===== config.mk =====
export PLATFORM = ihp-sg13g2
export DESIGN_NAME = bitserial_incrementer
export DESIGN_NICKNAME = d
export VERILOG_FILES = /design/src/rtl/bitserial_incrementer.sv
export SDC_FILE = /design/constraint.sdc
export NUM_CORES = 1
export LEC_CHECK = 0
export BUFFER_PORTS_ARGS = -buffer_cell sg13g2_buf_2
export CAP_MARGIN = 20
export CORE_UTILIZATION = 61
export CTS_BUF_LIST = sg13g2_buf_4 sg13g2_buf_8
export DETAILED_ROUTE_END_ITERATION = 16
export PLACE_DENSITY = 0.88
export RECOVER_POWER = 25
export SETUP_SLACK_MARGIN = 0.02
export SYNTH_ARGS = -nofsm -noshare
export SYNTH_HDL_FRONTEND = slang
export SYNTH_SLANG_ARGS = --single-unit
export TNS_END_PERCENT = 1

===== constraint.sdc =====
create_clock -name clk -period 3.3 [get_ports clk]
set_clock_uncertainty 0.2 [all_clocks]
set_input_delay 0.165 -clock clk [delete_from_list [all_inputs] [get_ports clk]]
set_output_delay 0.165 -clock clk [all_outputs]
set_load 0.02 [all_outputs]

===== src/rtl/bitserial_incrementer.sv =====
// Bit-serial conditional incrementer: streams a word LSB-first through one half adder,
// carrying between bit steps, with valid/ready handshakes on both sides.

module adder_1bit_half #(
  parameter int unsigned IMPL_TYPE = 0
) (
  input  logic a_i,
  input  logic b_i,
  output logic sum_o,
  output logic cout_o
);

  function automatic logic maj(input logic x, input logic y, input logic z);
    return (x & y) | (x & z) | (y & z);
  endfunction

  if (IMPL_TYPE == 0) begin : g_xor_and
    assign sum_o  = a_i ^ b_i;
    assign cout_o = a_i & b_i;
  end else if (IMPL_TYPE == 1) begin : g_maj_not
    // maj(a,b,0) = a&b; maj(~c, a|b, 0) = (a|b) & ~(a&b) = a^b
    assign cout_o = maj(a_i, b_i, 1'b0);
    assign sum_o  = maj(~cout_o, maj(a_i, b_i, 1'b1), 1'b0);
  end else begin : g_bad_impl
    $error("adder_1bit_half: unsupported IMPL_TYPE");
  end

endmodule

module bitserial_incrementer #(
  parameter int unsigned WIDTH     = 8,
  parameter int unsigned IMPL_TYPE = 0
) (
  input  logic             clk,
  input  logic             rst,
  input  logic             in_valid,
  output logic             in_ready,
  input  logic [WIDTH-1:0] in_data,
  input  logic             in_cin,
  output logic             out_valid,
  input  logic             out_ready,
  output logic [WIDTH-1:0] out_data,
  output logic             out_cout,
  output logic             busy
);

  localparam int unsigned CntW = $clog2(WIDTH + 1);

  typedef enum logic [1:0] {StIdle, StRun, StDone} state_e;

  state_e            state_q, state_d;
  logic [WIDTH-1:0]  op_sr_q, op_sr_d;
  logic [WIDTH-1:0]  res_sr_q, res_sr_d;
  logic              carry_q, carry_d;
  logic [CntW-1:0]   bit_cnt_q, bit_cnt_d;
  logic [WIDTH-1:0]  out_data_q, out_data_d;
  logic              out_cout_q, out_cout_d;

  logic              ha_sum, ha_cout;
  logic [WIDTH-1:0]  res_shift;
  logic              last_bit;

  adder_1bit_half #(
    .IMPL_TYPE(IMPL_TYPE)
  ) u_ha (
    .a_i   (op_sr_q[0]),
    .b_i   (carry_q),
    .sum_o (ha_sum),
    .cout_o(ha_cout)
  );

  assign last_bit = (bit_cnt_q == CntW'(WIDTH - 1));

  always_comb begin
    res_shift            = res_sr_q >> 1;
    res_shift[WIDTH-1]   = ha_sum;
  end

  always_comb begin
    state_d    = state_q;
    op_sr_d    = op_sr_q;
    res_sr_d   = res_sr_q;
    carry_d    = carry_q;
    bit_cnt_d  = bit_cnt_q;
    out_data_d = out_data_q;
    out_cout_d = out_cout_q;
    unique case (state_q)
      StIdle: begin
        if (in_valid) begin
          op_sr_d   = in_data;
          carry_d   = in_cin;
          res_sr_d  = '0;
          bit_cnt_d = '0;
          state_d   = StRun;
        end
      end
      StRun: begin
        res_sr_d  = res_shift;
        op_sr_d   = op_sr_q >> 1;
        carry_d   = ha_cout;
        bit_cnt_d = bit_cnt_q + CntW'(1);
        if (last_bit) begin
          state_d    = StDone;
          out_data_d = res_shift;
          out_cout_d = ha_cout;
        end
      end
      StDone: begin
        if (out_ready) state_d = StIdle;
      end
      default: state_d = StIdle;
    endcase
  end

  always_ff @(posedge clk) begin
    if (rst) begin
      state_q    <= StIdle;
      op_sr_q    <= '0;
      res_sr_q   <= '0;
      carry_q    <= 1'b0;
      bit_cnt_q  <= '0;
      out_data_q <= '0;
      out_cout_q <= 1'b0;
    end else begin
      state_q    <= state_d;
      op_sr_q    <= op_sr_d;
      res_sr_q   <= res_sr_d;
      carry_q    <= carry_d;
      bit_cnt_q  <= bit_cnt_d;
      out_data_q <= out_data_d;
      out_cout_q <= out_cout_d;
    end
  end

  assign in_ready  = (state_q == StIdle);
  assign out_valid = (state_q == StDone);
  assign busy      = (state_q != StIdle);
  assign out_data  = out_data_q;
  assign out_cout  = out_cout_q;

endmodule


==> impl.org, run 1 <==
** Status
- The flow ran to the end, and the final reports show no timing, DRC or antenna violations.

** Timing
- The number of max-fanout violations in the final report came to 0.
- At the pin with the least slew margin, the transition time is 284 ps.
- Worst slew margin :: 0.887
- Top achievable clock speed :: 0.700 GHz
- Setup repair after global routing left no endpoint under its margin.
- Final Hold Fails :: 0
- Number of slew-limit violations in the final report :: 0
- Setup total negative slack on the finished layout was measured at 0 ps.
- Ratio of final minimum period to clock period :: 0.433
- Final setup vio count :: 0
- The worst path in the final design needs a cycle of 1430 ps, including I/O delays and setup.

** Global routing
- After global routing the overflow that remains totals 0.
- Maximum number of pins on one net before global-route repair :: 9
- First-pass GRT wire length :: 7980 um
- The number of antenna violations at the first check in global routing came to 0.
- The number of global-route vias before repair came to 1,305.
- Across every metal layer, demand over resource in global routing totals 0.0762.

** Detailed routing
- The detailed router finished its first iteration with 98 violations.
- In the routed design, unresolved DRC markers number 0.
- The pre-antenna-repair detailed-routing pass consisted of 4 iterations.
- Total length of routed Metal3 wires :: 1920 um
- Via count :: 1,287
- The final layout contains routed wiring with a total length of 4720 um.
- Once detail routing completed, the nets flagged for antenna violations numbered 0.
- Detail-routed net length per standard cell :: 20.6 um
- Top layer used by detailed routing :: Metal4
- In the final routing, the length of wire on Metal2 measures 2490 um.
- Per-cell via count in the routed design :: 5.62
- In the detailed route, the total length drawn on Metal4 is 311 um.

** Synth
- Number of unique standard cell types used by synthesis :: 20
- Counting flops and latches in the post-synthesis netlist gives 31.
- Synthesized cell area :: 2560 um^2
- Part of the Yosys area used for sequential elements :: 0.593
- Yosys warnings :: 1
- Number of instances in the synthesized netlist :: 150
- After synthesis, the mean cell area works out to 17.1 um^2.

** Final layout
- Net count of the finished layout :: 243
- Area growth from synthesis to final layout :: 30.0%
- Antenna fix cells :: 0
- Share of post-route cells with drive strength above 1 :: 0.114
- Layout Utilization :: 0.856
- Most frequent cells in the layout :: sg13g2_dfrbpq_1 (31), sg13g2_tiehi (31), sg13g2_nand2_1 (24)

** Critical path
- At the worst endpoint, the arrival time is 1320 ps.
- Crit path cell chain :: inv_1 > o21ai_1 > buf_1 > buf_1 > a22oi_1 > nor2_1
- The critical path in this run is classified as flip-flop to flip-flop.
- Req. time, crit path :: 3190 ps
- Grouping stages by cell kind, the critical path spends the most delay in buffers and inverters.
- Setup slack on the worst flop-to-flop path :: 1870 ps
- Highest-delay cell along the critical path :: sg13g2_dfrbpq_1
- In this design, the critical path's most frequently occurring cell is sg13g2_buf_1.
- STA classifies the critical path startpoint as a flip-flop.
- Sort of element at the end of the critical path :: flip-flop
- Maximum fanout encountered on the critical timing path :: 8
- The largest single stage delay on the critical path is 260 ps.
- Crit path buf inv count :: 3

** Die
- The die is 99.8 um tall.
- Total die area :: 9960 um^2
- Core Box Area :: 3890 um^2
- The initialized floorplan defines 16 standard-cell rows.
- Tapcells inserted :: 0
- Starting Density :: 0.659
- The die is 99.8 um wide.
- # IOs :: 25

** Place
- Routability-driven placement finished with a final weighted congestion of 0.490.
- During placement, the flow inserted port buffers numbering 24.
- Detailed placement finished with a half-perimeter wire length of 3370 um.

** CTS
- Number of sinks on the clock net :: 31
- TritonCTS built the clock tree.
- After clock tree synthesis, the repair step resized 0 gates.
- Clock root cell :: sg13g2_buf_4
- Clock transition at the register clock pins on the worst setup and hold paths after CTS :: 40 ps
- The clock passes through at most 2 buffers.
- In this run, CTS created clock tree buffers numbering 9.
- H-tree lvl count :: 3
- Later-pin clock latency in the skew report :: 220 ps

** Job
- The tool flagged a number of max-cap violations equal to 0.

** Power
- Ratio of total power to cell area :: 228 nW/um^2
- Leakage power of the design :: 54.9 nW
- IR analysis of the VDD net gives a maximum drop of 0.00193 V.

** Worst hold path
- The tightest min-delay check is of the input port to flip-flop type.
==> final cells by class <==
| type | count | area [um^2] |
|---|---|---|
| sequential | 31 | 1520 |
| clock buffer | 9 | 131 |
| inverter | 9 | 49.0 |
| multi-input combinational | 100 | 918 |
| tie | 31 | 225 |
| fill | 146 | 559 |
| timing repair buffer | 48 | 484 |
| clock inverter | 1 | 5.44 |
==> what timing repair did <==
action / CTS / global route
hold buffers: 12 / 0
setup buffers: 0 / 0
endpoints found under the hold margin: 10 / 0
setup endpoints to repair: 0 / 0
==> per-stage QoR <==
stage | setup slack, ps | hold slack [ps] | total power [mW] | cells | cell area [um^2]
floorplan | 2120 | 23.7 | 0.557 | 180 | 2780
global placement | 1970 | 81.8 | 0.569 | 207 | 3020
detailed placement | 1940 | 90.5 | 0.571 | 207 | 3020
CTS | 1920 | 48.0 | 0.763 | 229 | 3350
global route | 1770 | 69.9 | 0.787 | 229 | 3330
finish | 1870 | 52.7 | 0.761 | 229 | 3330
==> routing by layer <==
layer	GRT usage	vias up
Metal5	0	-
Metal4	0.00351	0
Metal3	0.106	51
Metal2	0.209	576
Metal1	-	660
==> synthesized netlist by cell type, drive strengths merged <==
cell type	count	area [um^2]
dfrbpq	31	1520
nand2	24	174
a21oi	20	181
nor2	19	138
a22oi	9	97.6
buf	9	68.9
inv	9	49.0
a221oi	6	87.1
nand2b	6	54.4
nor3	4	43.5
o21ai	3	27.2
mux2	2	36.3
nand3	2	18.1
nand4	2	21.8
nor2b	1	9.07
or3	1	14.5
tiehi	1	7.26
xor2	1	14.5
==> registers in the layout (all words and copies together), names as in the netlist <==
signal	flops
op_sr_q	8
out_cout	1
res_sr_q	7
bit_cnt_q	4
state_q	2
carry_q	1
out_data	8
==> report_power, final <==
part / internal [mW] / total (mW) / switching (mW)
sequential: 0.521 / 0.527 / 0.00576
clock: 0.100 / 0.185 / 0.0844
combinational: 0.0231 / 0.0499 / 0.0267
total: 0.644 / 0.761 / 0.117
==> final timing paths <==
check / startpoint / end / depth (start not counted)
worst max-delay path: state_q[1]$_SDFFE_PP0P_ / res_sr_q[6]$_SDFFE_PP0P_ / 6
worst min register to register: out_cout$_SDFFE_PP0P_ / out_cout$_SDFFE_PP0P_ / 2
worst max register to register: state_q[1]$_SDFFE_PP0P_ / res_sr_q[6]$_SDFFE_PP0P_ / 6
worst min-delay path: in_data[2] / op_sr_q[2]$_SDFFE_PP0P_ / 4
==> cells by family after synthesis <==
| logic type | after synthesis | share of synthesized area |
|---|---|---|
| mux | 2 | 0.0142 |
| xor+xnor | 1 | 0.00567 |
| flops | 31 | 0.593 |
| simple gates | 59 | 0.185 |
| other cells | 1 | 0.00283 |
| buf+inv | 18 | 0.0460 |
| compound gates | 38 | 0.154 |
==> worst reg2reg max path: stages, from the launching register on <==
cell	delay, ps
sg13g2_dfrbpq_1	260
sg13g2_inv_1	120
sg13g2_o21ai_1	150
sg13g2_buf_1	220
sg13g2_buf_1	180
sg13g2_a22oi_1	110
sg13g2_nor2_1	70
Power figures use the tool's default switching activity.
==> run 2, diff against run 1 <==
--- a/config.mk
+++ b/config.mk
@@ -7,10 +7,10 @@
 export LEC_CHECK = 0
 export BUFFER_PORTS_ARGS = -buffer_cell sg13g2_buf_2
 export CAP_MARGIN = 20
-export CORE_UTILIZATION = 61
+export CORE_UTILIZATION = 51
 export CTS_BUF_LIST = sg13g2_buf_4 sg13g2_buf_8
 export DETAILED_ROUTE_END_ITERATION = 16
-export PLACE_DENSITY = 0.88
+export PLACE_DENSITY = 0.78
 export RECOVER_POWER = 25
 export SETUP_SLACK_MARGIN = 0.02
 export SYNTH_ARGS = -nofsm -noshare
==> constraint.sdc (replaced) <==
create_clock -name clk -period 1.2 [get_ports clk]
set_clock_uncertainty 0.2 [all_clocks]
set_input_delay 0.06 -clock clk [delete_from_list [all_inputs] [get_ports clk]]
set_output_delay 0.06 -clock clk [all_outputs]
set_load 0.02 [all_outputs]
==> impl.org, run 2 (synthesized netlist as in run 1, its figures left out) <==
** Final layout
- In the layout the commonest cells are sg13g2_tiehi (31), sg13g2_dfrbpq_1 (28), sg13g2_buf_1 (27).
- The layout has 218 filler cells.
- Multi-input gate area in the final layout :: 974 um^2
- Register cell area after layout :: 1520 um^2
- From synthesis to final layout, the design area changed by 39.9%.
- The finished cells cover 3580 um^2.
- Leading cell type in the layout, fill and taps excluded :: sg13g2_tiehi
- Of the cells placed in the final design, the portion with a size suffix greater than 1 is 0.216.
- 0 antenna diodes ended up in the layout.
- The final layout contains 259 nets.

** Place
- Once placement finished, the instance area stood at 3120 um^2.
- Worst slack at placement :: 6.45 ps
- Half-perimeter wire length after detailed placement :: 3710 um
- Routability Congestion :: 0.505
- The count of buffers added on input and output ports is 24.

** Detailed routing
- Metal4 WL :: 172 um
- Number of nets with antenna violations after routing :: 0
- In the routed layout, each cell is associated on average with a via count of 5.38.
- After detailed routing, the average wire length per cell comes to 20.9 um.
- Iteration count of the initial detailed-routing pass :: 4
- DRT iter0 DRCs :: 117
- For this block, the routed nets add up to 5120 um of wire.
- DRC violations left :: 0
- Metal2 Routed Length :: 3090 um
- Total length of routed Metal3 wires :: 1860 um
- Via count :: 1,318

** CTS
- TritonCTS built the clock tree.
- Clock transition at the register clock pins on the worst setup and hold paths after CTS :: 40 ps
- Clock tree synthesis found a total of 31 sinks.
- The longest clock path from root to sink contains 2 buffers.
- The clock tree synthesis step divided the H-tree into 3 levels.
- CTS placed an instance of sg13g2_buf_4 at the clock tree root.
- At the later pin of the worst-skew pair, clock insertion delay measures 220 ps.
- Buffers inserted during clock tree synthesis total 9.

** Die
- The die is 106 um tall.
- Starting Density :: 0.534
- Core Box Area :: 4800 um^2
- In this run the count of I/O pins placed on the die edge is 25.
- Chip Width :: 106 um
- Total die area :: 11,200 um^2
- The flow inserted 0 tap cells.
- The floorplan has 18 rows.

** Timing
- Top achievable clock speed :: 0.836 GHz
- Hold timing on the final database bottoms out at a slack of 31.1 ps.
- Setup repair after global routing could not meet its margin everywhere.
- Worst slew pin tran :: 181 ps
- Max-fanout violation count :: 0
- Setup violations remaining at the end of the flow were counted as 0.
- Final Critical Period :: 1200 ps
- The number of failing hold endpoints at the final stage was 0.
- In the finished design, the share of the clock period the worst path needs comes to 0.996.
- The number of pins with negative max-slew slack in the final report is 0.
- Worst slew margin :: 0.928
- The worst path meets setup with 4.36 ps of slack.

** Job
- Max cap viols :: 0

** Power
- The analysis attributes to cell leakage a power of 98.5 nW.
- VDD sags by at most 0.00840 V.
- Total power for the finished layout comes to 2.12 mW.
- Ratio of total power to cell area :: 591 nW/um^2

** Critical path
- Maximum fanout encountered on the critical timing path :: 4
- Critical path class :: flip-flop to flip-flop
- The worst setup path is launched from a flip-flop.
- STA classifies the critical path endpoint as a flip-flop.
- For the worst setup path, the data arrival time is 1090 ps.
- Setup slack on the worst flop-to-flop path :: 4 ps
- Req. time, crit path :: 1090 ps

** Global routing
- Maximum number of pins on one net before global-route repair :: 9
- The number of antenna violations at the first check in global routing was 0.
- First-pass GRT wire length :: 8120 um
- The number of global-route vias before repair was 1,319.
- Global-route total usage across every layer :: 0.0692
- Gr ovfl total :: 0

** Worst hold path
- Worst hold-check path type :: input port to flip-flop

** Status
- The run finished with clean final reports.
[run 2: cell types whose count changed in the layout (fill, tap and decap cells not counted), moves of 2 or more]
cell,previous run,this run
sg13g2_nand2_1,24,16
sg13g2_nand2_2,0,8
sg13g2_buf_1,21,27
sg13g2_a21oi_1,20,15
sg13g2_a21oi_2,0,5
sg13g2_buf_2,15,20
sg13g2_buf_8,0,3
sg13g2_dfrbpq_1,31,28
sg13g2_dfrbpq_2,0,3
sg13g2_buf_4,9,11
[run 2: path summary, 6_finish.rpt]
| check | start | endpoint | depth (start not counted) |
|---|---|---|---|
| max | bit_cnt_q[2]$_SDFFE_PP0P_ | bit_cnt_q[3]$_SDFFE_PP0P_ | 5 |
| min | in_valid | state_q[0]$_SDFFE_PP0P_ | 4 |
| max reg2reg | bit_cnt_q[2]$_SDFFE_PP0P_ | bit_cnt_q[3]$_SDFFE_PP0P_ | 5 |
| min reg2reg | out_data[1]$_SDFFE_PP0P_ | out_data[1]$_SDFFE_PP0P_ | 2 |
[run 2: timing repair]
action / in CTS / in global routing
resized for setup: 2 / 19
endpoints found under the setup margin: 6 / 24
hold endpoints to repair: 15 / 0
setup buffers: 0 / 9
hold buffers: 12 / 0
pin swaps: 0 / 7
[run 2: cell type report]
class / count / share of cell area
inverters: 9 / 0.0142
tie cells: 31 / 0.0628
flip-flops and latches: 31 / 0.425
clock inverters: 1 / 0.00152
repair buffers: 64 / 0.188
clock buffers: 9 / 0.0365
multi-input cells: 100 / 0.272
[run 2: metal layers]
| metal | track usage | vias up | part of all wire |
|---|---|---|---|
| Metal1 | - | 701 | - |
| Metal4 | 0 | 0 | 0.034 |
| Metal2 | 0.197 | 589 | 0.60 |
| Metal5 | 0 | - | 0 |
| Metal3 | 0.0927 | 28 | 0.36 |
[run 2: report_power, final]
group | switching, mW | internal [mW] | total (mW)
combinational | 0.0825 | 0.0788 | 0.161
clock | 0.235 | 0.276 | 0.511
sequential | 0.0118 | 1.43 | 1.44
[run 2: metrics by stage]
step | TNS [ps] | util | instances
6_report | 0 | 0.746 | 245
5_1_grt | -62.1 | 0.746 | 245
4_1_cts | 0 | 0.720 | 236
3_5_place_dp | 0 | 0.650 | 214
3_3_place_gp | 0 | 0.650 | 214
2_1_floorplan | 0 | - | 180
[run 2: worst max-delay path, cell delays in order, from the launching register on]
cell and delay (ps):
sg13g2_dfrbpq_2 200, sg13g2_nand4_1 190, sg13g2_or3_2 250, sg13g2_buf_1 90, sg13g2_buf_1 80, sg13g2_a21oi_2 60
==> run 3, diff against run 2 <==
--- a/config.mk
+++ b/config.mk
@@ -11,7 +11,7 @@
 export CTS_BUF_LIST = sg13g2_buf_4 sg13g2_buf_8
 export DETAILED_ROUTE_END_ITERATION = 16
 export PLACE_DENSITY = 0.78
-export RECOVER_POWER = 25
+export RECOVER_POWER = 50
 export SETUP_SLACK_MARGIN = 0.02
 export SYNTH_ARGS = -nofsm -noshare
 export SYNTH_HDL_FRONTEND = slang
==> impl.org, run 3 (synthesized netlist as in run 1, its figures left out) <==
** Critical path
- The critical path is of the flip-flop to flip-flop type.
- The largest single stage delay on the critical path is 250 ps.
- The cell that appears most often on the critical path is sg13g2_buf_1.
- For this design, the slowest cell found on the critical path is sg13g2_or3_2.
- Maximum fanout encountered on the critical timing path :: 4
- STA classifies the critical path startpoint as a flip-flop.
- Data arrival time of the critical path :: 1090 ps
- STA classifies the critical path endpoint as a flip-flop.
- The critical path goes through nand4_1 > or3_2 > buf_1 > buf_1 > a21oi_2.
- Req. time, crit path :: 1090 ps

** Final layout
- In the final design database the tool counted 259 nets.
- In the final layout, the share of cells above drive strength 1 is 0.208.
- Antenna fix cells :: 0
- Leading cell type in the layout, fill and taps excluded :: sg13g2_tiehi
- Leaving out fill and tap cells, the most frequent cells in the layout are sg13g2_tiehi (31), sg13g2_buf_1 (29), sg13g2_dfrbpq_1 (28).
- Number of standard cells in the final layout excluding fillers :: 245
- Area of all placed cells without fillers :: 3580 um^2
- Area growth from synthesis to final layout :: 39.7%

** Detailed routing
- DRT iter0 DRCs :: 117
- Number of nets with antenna violations after routing :: 0
- DRC violations left :: 0
- Dividing the detail-routed wire length by the instance count gives 20.9 um.
- Total length of routed wires :: 5120 um
- Via count :: 1,316
- Iteration count of the initial detailed-routing pass :: 4
- Dividing the detail-routed via count by the number of cells gives 5.37.

** Global routing
- Gr ovfl total :: 0
- In the global route stage, Metal3 resource usage came out at 0.0927.
- For this run, the total global-route usage over all layers was measured as 0.0692.
- First-pass GRT wire length :: 8120 um
- Antenna violations before repair :: 0
- Vias in the first global route :: 1,319
- For this run, global-route usage on Metal2 was measured as 0.197.
- Maximum number of pins on one net before global-route repair :: 9
- Global-route Metal4 utilization :: 0
- Busiest layer in global routing :: Metal2

** CTS
- TritonCTS clock tree :: built
- The later pin in the worst-skew pair is clocked with a latency of 220 ps.
- Clock transition at the register clock pins on the worst setup and hold paths after CTS :: 40 ps
- Number of buffers created by CTS :: 9
- CTS placed an instance of sg13g2_buf_4 at the clock tree root.
- The H-tree generated during clock tree synthesis spans 3 levels.
- Max Buffers Root-to-Sink :: 2
- The clock net in this run drives a total of 31 sinks.

** Timing
- Setup repair after global routing could not meet its margin everywhere.
- In the finished design, the share of the clock period the worst path needs comes to 0.996.
- The number of failing hold endpoints at the final stage is 0.
- Setup violations remaining at the end of the flow were counted as 0.
- Max-fanout violation count :: 0
- Number of slew-limit violations in the final report :: 0
- Worst slew pin tran :: 181 ps
- Final Critical Period :: 1200 ps
- Worst slew margin :: 0.928
- Top achievable clock speed :: 0.836 GHz

** Power
- Ratio of total power to cell area :: 591 nW/um^2
- VDD sags by at most 0.00840 V.
- The analysis attributes to cell leakage a power of 98.3 nW.

** Place
- Routability Congestion :: 0.505
- Half-perimeter wire length after detailed placement :: 3710 um
- Placed cell area :: 3120 um^2
- Count of buffers from port buffering :: 24
- In this run, placement finished with an instance count of 214.

** Die
- Die Y-Extent :: 106 um
- Chip Width :: 106 um
- The die covers 11,200 um^2.
- The floorplan has 18 rows.
- During tapcell insertion the tool placed 0 well taps.
- Starting Density :: 0.534
- In this run the standard cell core region covers 4800 um^2.
- # IOs :: 25

** Worst hold path
- Worst hold-check path type :: input port to flip-flop

** Job
- Across the run, the number of max-cap violations was 0.

** Status
- Outcome :: finished clean
-- run 3: layer usage --
metal | part of all wire | wire length [um] | vias up
Metal3 | 0.36 | 1850 | 28
Metal4 | 0.034 | 172 | 0
Metal1 | - | - | 701
Metal2 | 0.60 | 3090 | 587
Metal5 | 0 | 0 | -
-- run 3: worst max-delay path, delay by kind of cell (launching register included) --
family / cells / cell delay (ps)
AND/OR/NAND/NOR: 2 / 440
AO/OA/AOI/OAI: 1 / 60
buffers and inverters: 2 / 170
flip-flops: 1 / 200
-- run 3: repair_timing --
action	CTS	global route
pin swaps	0	7
setup buffers	0	9
hold buffers	12	0
resized for setup	2	19
setup endpoints to repair	6	24
hold endpoints to repair	15	0
-- run 3: layout make-up --
class                           count  area [um^2]
Tie cell                           31          225
Fill cell                         219         1220
Inverter                            9         50.8
Sequential cell                    31         1520
Clock buffer                        9          131
Multi-Input combinational cell    100          974
Clock inverter                      1         5.44
Timing Repair Buffer               64          670
-- run 3: report_power, final --
part	internal (mW)	switching [mW]
logic	0.0783	0.0824
registers	1.43	0.0118
clock network	0.276	0.235
-- run 3: per-stage QoR --
| step | power (mW) | setup TNS (ps) | util | hold slack (ps) | setup slack (ps) |
|---|---|---|---|---|---|
| floorplan | 1.53 | 0 | - | -81.3 | 42.1 |
| global route | 2.20 | -62.1 | 0.746 | 24.9 | -33.6 |
| finish | 2.12 | 0 | 0.746 | 31.1 | 4.36 |
| global placement | 1.58 | 0 | 0.650 | 39.9 | 41.2 |
| CTS | 2.12 | 0 | 0.720 | 14.1 | 14.6 |
| detailed placement | 1.58 | 0 | 0.650 | 45.1 | 6.45 |
-- run 3: path summary, 6_finish.rpt --
| check | start | endpoint | slack (ps) | cells after the start |
|---|---|---|---|---|
| min | in_valid | state_q[0]$_SDFFE_PP0P_ | 30 | 4 |
| max | bit_cnt_q[2]$_SDFFE_PP0P_ | bit_cnt_q[3]$_SDFFE_PP0P_ | 4 | 5 |
| max reg2reg | bit_cnt_q[2]$_SDFFE_PP0P_ | bit_cnt_q[3]$_SDFFE_PP0P_ | 4 | 5 |
| min reg2reg | out_data[1]$_SDFFE_PP0P_ | out_data[1]$_SDFFE_PP0P_ | 90 | 2 |
